$ cat src/rtl/branch_redirect_controller.sv
// Branch misprediction recovery sequencer: capture -> single redirect with IF/ID flush -> squash window.
// Optional statistics counters are enabled by defining BRANCH_STATS_EN.
module branch_redirect_controller #(
  parameter int OFFSET_W      = 17,
  parameter int SQUASH_CYCLES = 2,
  parameter int CNT_W         = 16
) (
  input  logic                clk,
  input  logic                rst_n,
  input  logic                stall,
  input  logic                halted,
  input  logic                ex_valid,
  input  logic                ex_is_branch,
  input  logic                ex_is_jal,
  input  logic                ex_mispredict,
  input  logic [OFFSET_W-1:0] ex_recover_offset,
  output logic                redirect_valid,
  output logic [OFFSET_W-1:0] redirect_offset,
  output logic                flush_if,
  output logic                flush_id,
  output logic                busy,
  output logic [CNT_W-1:0]    branch_count,
  output logic [CNT_W-1:0]    mispredict_count
);

  typedef enum logic [1:0] {IDLE, REDIRECT, SQUASH} state_t;

  localparam logic [3:0] SQ_LOAD = 4'(SQUASH_CYCLES - 1);

  state_t              state_q, state_d;
  logic [OFFSET_W-1:0] offset_q, offset_d;
  logic [3:0]          sq_cnt_q, sq_cnt_d;
  logic                resolve;
  logic                capture;
  logic                advance;

  assign resolve = ex_valid & (ex_is_branch | ex_is_jal);
  assign capture = resolve & ex_mispredict & ~halted;
  assign advance = ~stall & ~halted;

  // Capture is allowed under stall because EX contents are held stable.
  always_comb begin
    state_d  = state_q;
    offset_d = offset_q;
    sq_cnt_d = sq_cnt_q;
    case (state_q)
      IDLE: begin
        if (capture) begin
          offset_d = ex_recover_offset;
          state_d  = REDIRECT;
        end
      end
      REDIRECT: begin
        if (advance) begin
          state_d  = SQUASH;
          sq_cnt_d = SQ_LOAD;
        end
      end
      SQUASH: begin
        if (advance) begin
          if (sq_cnt_q == 4'd0) begin
            state_d = IDLE;
          end else begin
            sq_cnt_d = sq_cnt_q - 4'd1;
          end
        end
      end
      default: state_d = IDLE;
    endcase
  end

  always_ff @(posedge clk or negedge rst_n) begin
    if (!rst_n) begin
      state_q  <= IDLE;
      offset_q <= '0;
      sq_cnt_q <= '0;
    end else begin
      state_q  <= state_d;
      offset_q <= offset_d;
      sq_cnt_q <= sq_cnt_d;
    end
  end

  assign redirect_valid  = (state_q == REDIRECT);
  assign flush_if        = (state_q == REDIRECT);
  assign flush_id        = (state_q == REDIRECT);
  assign redirect_offset = offset_q;
  assign busy            = (state_q != IDLE);

`ifdef BRANCH_STATS_EN
  logic             br_inc;
  logic             mp_inc;
  logic [CNT_W-1:0] br_cnt_q;
  logic [CNT_W-1:0] mp_cnt_q;

  assign br_inc = (state_q == IDLE) & resolve & advance;
  assign mp_inc = (state_q == IDLE) & capture & ~stall;

  // Both counters stick at all-ones rather than wrapping.
  always_ff @(posedge clk or negedge rst_n) begin
    if (!rst_n) begin
      br_cnt_q <= '0;
      mp_cnt_q <= '0;
    end else begin
      if (br_inc && (br_cnt_q != '1)) br_cnt_q <= br_cnt_q + 1'b1;
      if (mp_inc && (mp_cnt_q != '1)) mp_cnt_q <= mp_cnt_q + 1'b1;
    end
  end

  assign branch_count     = br_cnt_q;
  assign mispredict_count = mp_cnt_q;
`else
  assign branch_count     = '0;
  assign mispredict_count = '0;
`endif

endmodule
$ cat config.mk
export PLATFORM = ihp-sg13g2
export DESIGN_NAME = branch_redirect_controller
export DESIGN_NICKNAME = d
export VERILOG_FILES = /design/src/rtl/branch_redirect_controller.sv
export SDC_FILE = /design/constraint.sdc
export NUM_CORES = 1
export LEC_CHECK = 0
export ABC_AREA = 1
export BUFFER_PORTS_ARGS = -buffer_cell sg13g2_buf_2
export CAP_MARGIN = 20
export CORE_MARGIN = 30
export CORE_UTILIZATION = 45
export CTS_CLUSTER_SIZE = 8
export DETAILED_ROUTE_END_ITERATION = 8
export PLACE_DENSITY = 0.91
export SYNTH_ARGS = -nofsm -noshare
export SYNTH_HDL_FRONTEND = slang
export SYNTH_SLANG_ARGS = --single-unit
$ cat constraint.sdc
create_clock -name clk -period 1.3 [get_ports clk]
set_input_delay 0.26 -clock clk [delete_from_list [all_inputs] [get_ports clk]]
set_output_delay 0.26 -clock clk [all_outputs]
set_load 0.1 [all_outputs]
==> results of run 1 <==
-- worst reg2reg max path, stage delays in order, from the launching register on --
cell and delay [ns]:
dfrbpq_1 0.23, nor2_2 0.09, o21ai_1 0.08, nor2b_2 0.19, buf_4 0.20, mux2_2 0.19
-- routing by layer --
layer,global-route usage,share of wire
Metal5,0,0
Metal4,0,0.0066
Metal2,0.121,0.60
Metal3,0.0571,0.39
-- cell families (layout without fill, tap and decap cells) --
| kind of cell | Yosys count | in the layout | share of synthesized area |
|---|---|---|---|
| simple gates | 31 | 31 | 0.117 |
| flops | 23 | 23 | 0.524 |
| other cells | 1 | 32 | 0.00337 |
| mux | 17 | 17 | 0.150 |
| compound gates | 7 | 7 | 0.0295 |
| xor+xnor | 1 | 1 | 0.00675 |
| buf+inv | 45 | 65 | 0.169 |
-- state kept, by name (all words and copies together), names as in the netlist --
name	cells
redirect_offset	17
state_q	2
sq_cnt_q	4
-- per-stage QoR --
| step | cell area (sq um) | std cells | util | setup WS, ns | power, W |
|---|---|---|---|---|---|
| final | 2570 | 176 | 0.550 | 0.198 | 0.00364 |
| after global routing | 2570 | 176 | 0.550 | 0.143 | 0.00377 |
| after CTS | 2570 | 176 | 0.550 | 0.195 | 0.00366 |
| after detailed placement | 2520 | 170 | 0.539 | 0.127 | 0.00344 |
| after global placement | 2520 | 170 | 0.539 | 0.166 | 0.00341 |
| after floorplan | 2380 | 156 | - | 0.00805 | 0.00311 |
-- path summary, 6_finish.rpt --
| path | to | slack (ns) | start |
|---|---|---|---|
| setup / recovery | redirect_valid | 0.20 | state_q[0] |
| hold / removal | redirect_offset[14] | 0.25 | ex_recover_offset[14] |
| setup reg to reg | redirect_offset[7] | 0.21 | state_q[1] |
| hold reg to reg | sq_cnt_q[3] | 0.32 | sq_cnt_q[3] |
| max in group asynchronous | sq_cnt_q[1] | 0.74 | rst_n |
| min in group asynchronous | redirect_offset[13] | 0.26 | rst_n |
-- report_power, final --
group	internal (W)	switching (W)
Clock	0.0000792	0.000137
Combinational	0.000406	0.00148
Sequential	0.00140	0.000131
-- cells in the final DEF (no fill, tap or decap), drive strengths merged --
cell type,n
o21ai,3
nor2b,1
nor2,8
or2,1
tielo,32
xor2,1
nand3,5
inv,10
a21oi,4
dfrbpq,23
mux2,17
nand2,16
buf,55
-- area by class of cell --
cell class / count / area (sq um)
flip-flops and latches: 23 / 1130
repair buffers: 50 / 452
clock inverters: 1 / 5.44
tie cells: 32 / 232
multi-input cells: 56 / 657
clock buffers: 5 / 45.4
inverters: 9 / 49.0
fillers: 259 / 2100
==> impl_metrics.yaml, run 1 <==
placement:
  place_congestion: 0.542
  io_buffers: 45
  dp_hpwl_um: 4550
die:
  fp.dieH_um: 129
  fp.dieW_um: 129
  rows: 18
  start_util: 0.461
  nWellTaps: 0
  dieArea_sq_um: 16700
  ios: 78
  coreArea_sq_um: 4670
timing:
  hold_ws_ns: 0.250
  tns_ns: 0
  post-route-min-period_ns: 1.10
  fin_skew_ns: 0.00831
  hold_violations: 0
  max-slew-margin-rel: 0.906
  max_freq_mhz: 908
  fin_crit_sh: 0.848
  fanout_violations: 0
  worst_pin_slew_ns: 0.237
  finalSetupViolCount: 0
  rsz0062_at_grt: "false"
  slew_violations: 0
logic_synthesis:
  syn_area_per_cell_sq_um: 17.2
  syn_inst: 125
  synth.most_common_cell: "buf_1"
  ys.flop_type: "dfrbpq_1"
  synthTopCellsByCount: "34 x buf_1, 23 x dfrbpq_1, 14 x nand2_1"
  ys_warn_count: 1
  synthesis.area_sq_um: 2150
  ys_seq_area_frac: 0.524
  yosysTopAreaCell: "dfrbpq_1"
  ys_ff_latch: 23
  synth_cell_type_count: 18
  synthTopCellsByArea: "dfrbpq_1 52%, buf_1 11%, mux2_1 7.6%"
  yosysTopAreaCellShare: 0.524
clock_tree:
  cts_buffers: 5
  h-tree-depth: 2
  clock-sinks: 23
  clk_path_buf_depth: 2
  postCtsSetupRepairBufs: 0
  cts_tree: "done"
  clock-root-buffer: "buf_2"
  cts_resized: 0
  clock_latency_ns: 0.20
  postCtsHoldBufs: 0
  clk_pin_slew_worst_paths_ns: 0.07
critical_path:
  worst_path_max_delay_cell: "buf_2"
  cp_cell_sequence: "inv_1, nor2_2, buf_2"
  cp.required_ns: 1.04
  worstSetupPathType: "reg2out"
  crit_path_end_kind: "output pin"
  start_kind: "flip-flop"
  cp_slowest_stage_delay_ns: 0.25
  crit_arrival_ns: 0.84
  crit_cells: 3
  worstPathMaxFanout: 4
  cpLargestDelayFamily: "buffers and inverters"
  cp_num_buf_inv: 2
  reg2reg_depth: 5
global_routing:
  grt_pass1_vias: 887
  track_usage: 0.0425
  overflow: 0
  antenna_found_initial: 0
  grt_max_degree: 9
  grt_pass1_wl_um: 6990
power_and_ir_drop:
  p_per_area_nw_per_um2: 1420
  peakVddDrop_mv: 14.0
  power.leakage_nw: 146
routing:
  via_per_inst: 4.64
  routed_wl_um: 5160
  drc: 0
  via_count: 816
  dr_wl_metal4_um: 34
  metal3_length_um: 2010
  antenna_left: 0
  wl_per_cell_um: 29.3
  drt_iter0_drc: 41
  drtPass1Iterations: 4
  wl_metal2_um: 3110
outcome:
  outcome: "complete, no violations"
job:
  cap_violations: 0
min_path:
  hold_path_class: "in2reg"
  holdPathStages: 2
final_layout:
  area.growth.synth_to_final_pct: 19.3
  diodes: 0
  final_layout_size_suffix_gt1_frac: 0.364
  nNetsFinal: 202
Power figures use the tool's default switching activity.
==> run 2, diff against run 1 <==
==> constraint.sdc (replaced) <==
create_clock -name clk -period 1.05 [get_ports clk]
set_input_delay 0.21 -clock clk [delete_from_list [all_inputs] [get_ports clk]]
set_output_delay 0.21 -clock clk [all_outputs]
set_load 0.1 [all_outputs]
==> run 2 against run 1 <==
  * Sequential share of layout area fell by 1.2 points
  * Non-clock buffer count rose by 2
  * Die area did not move
  * Register-to-register slack got worse by 0.09 ns
  * Critical path type unchanged
  * Sequential power rose by 23%
  * Hold slack got worse by 0.064 ns
  * Utilization rose by 1.7 points
  * Combinational power rose by 28%
  * Via count rose by 2.0%
  * Critical endpoint unchanged
==> impl_metrics.yaml, run 2 (synthesis gave the netlist of run 1 again) <==
final_layout:
  layout_common_cells: "52 x buf_2, 32 x tielo, 21 x dfrbpq_1"
  fill_cells: 249
  nNetsFinal: 204
  final_common_cell: "buf_2"
  largest_register_ffs: 17
  diodes: 0
  area.growth.synth_to_final_pct: 23.1
  register_area_sq_um: 1130
  multi_input_area_sq_um: 657
  final_layout_size_suffix_gt1_frac: 0.400
routing:
  routed_wl_um: 5390
  antenna_left: 0
  drc: 0
  via_per_inst: 4.62
  drt_iter0_drc: 27
  via_count: 832
  drtPass1Iterations: 4
  wl_per_cell_um: 30.0
die:
  coreArea_sq_um: 4670
  start_util: 0.461
  rows: 18
  fp.dieW_um: 129
  fp.dieH_um: 129
  ios: 78
  nWellTaps: 0
  dieArea_sq_um: 16700
placement:
  dp_hpwl_um: 4680
  place_congestion: 0.551
  io_buffers: 45
critical_path:
  crit_arrival_ns: 0.81
  worstSetupPathType: "reg2out"
  start_kind: "flip-flop"
  worstPathMaxFanout: 4
  cp.required_ns: 0.84
  crit_path_end_kind: "output pin"
clock_tree:
  cts_tree: "done"
  clk_path_buf_depth: 2
  clock-root-buffer: "buf_2"
  clock-sinks: 23
  postCtsSetupRepairBufs: 0
  h-tree-depth: 2
  clock_latency_ns: 0.22
  cts_buffers: 5
  clk_pin_slew_worst_paths_ns: 0.07
power_and_ir_drop:
  power_frac_seq: 0.411
  peakVddDrop_mv: 13.5
  internal_power_w: 0.00241
  power_frac_comb: 0.521
  pwr-share-clk: 0.068
  power.leakage_nw: 143
  total_power_w: 0.00463
  p_switching_w: 0.00222
  p_sw_frac: 0.479
  p_per_area_nw_per_um2: 1750
timing:
  slew_violations: 0
  max_freq_mhz: 979
  post-route-min-period_ns: 1.02
  fanout_violations: 0
  hold_violations: 0
  max-slew-margin-rel: 0.909
  rsz0062_at_grt: "true"
  fin_crit_sh: 0.973
  finalSetupViolCount: 0
  fin_skew_ns: 0.0139
  tns_ns: 0
  worst_pin_slew_ns: 0.228
global_routing:
  grt_max_degree: 9
  antenna_found_initial: 0
  overflow: 0
  grt_pass1_wl_um: 7200
  track_usage: 0.0444
  grt_pass1_vias: 909
min_path:
  hold_path_class: "in2reg"
outcome:
  outcome: "complete, no violations"
job:
  cap_violations: 0
[run 2: changes by cell type in the layout (fill, tap and decap cells not counted)]
cell,delta
buf_8,+3
dfrbpq_1,-2
buf_4,-1
inv_2,+2
inv_1,-2
dfrbpq_2,+2
buf_2,+2
[run 2: path summary, 6_finish.rpt]
check,startpoint,end,slack (ns),depth (start not counted)
min in group asynchronous,rst_n,redirect_offset[3],0.24,1
worst min register to register,sq_cnt_q[2],sq_cnt_q[2],0.32,2
worst max register to register,state_q[1],redirect_offset[7],0.12,5
worst max-delay path,state_q[0],redirect_valid,0.03,3
max in group asynchronous,rst_n,redirect_offset[5],0.61,2
worst min-delay path,ex_recover_offset[13],redirect_offset[13],0.19,2
[run 2: routing by layer]
layer | vias up | part of all wire | wire length, um | GRT usage
Metal5 | - | 0 | 0 | 0
Metal4 | 0 | 0.010 | 54 | 0
Metal3 | 13 | 0.45 | 2440 | 0.0698
Metal2 | 361 | 0.54 | 2900 | 0.113
Metal1 | 458 | - | - | -
[run 2: power by group through the flow]
stage               Clock (W)  Combinational [W]  Sequential (W)
finish               0.000313            0.00241         0.00190
global route         0.000353            0.00252         0.00193
CTS                  0.000318            0.00240         0.00190
detailed placement          0            0.00239         0.00192
global placement            0            0.00234         0.00191
floorplan                   0           0.000921         0.00297
[run 2: critical path, cell delays in order (launching register included)]
cell and delay (ns):
dfrbpq_2 0.22, inv_2 0.04, nor2_2 0.10, buf_2 0.24
[run 2: area by class of cell]
type,count,share of cell area
sequential,23,0.427
multi-input combinational,56,0.248
clock inverter,1,0.00205
inverter,9,0.0199
tie,32,0.0877
clock buffer,7,0.0226
timing repair buffer,52,0.193
[run 2: metrics by stage]
step	area (sq um)	instances	util	setup WS [ns]	hold slack, ns
6_report	2650	180	0.567	0.0283	0.186
2_1_floorplan	2420	156	-	-0.00730	0.277
4_1_cts	2640	180	0.564	0.00744	0.180
3_5_place_dp	2570	172	0.549	0.0735	0.295
5_1_grt	2650	180	0.567	-0.0377	0.165
3_3_place_gp	2570	172	0.549	0.0939	0.294
[run 2: timing repair]
| action | 4_1_cts | 5_1_grt |
|---|---|---|
| setup endpoints to repair | 1 | 4 |
| pin swaps | 0 | 0 |
| gates resized for setup | 1 | 3 |
| hold buffers | 0 | 0 |
| hold endpoints to repair | 0 | 0 |
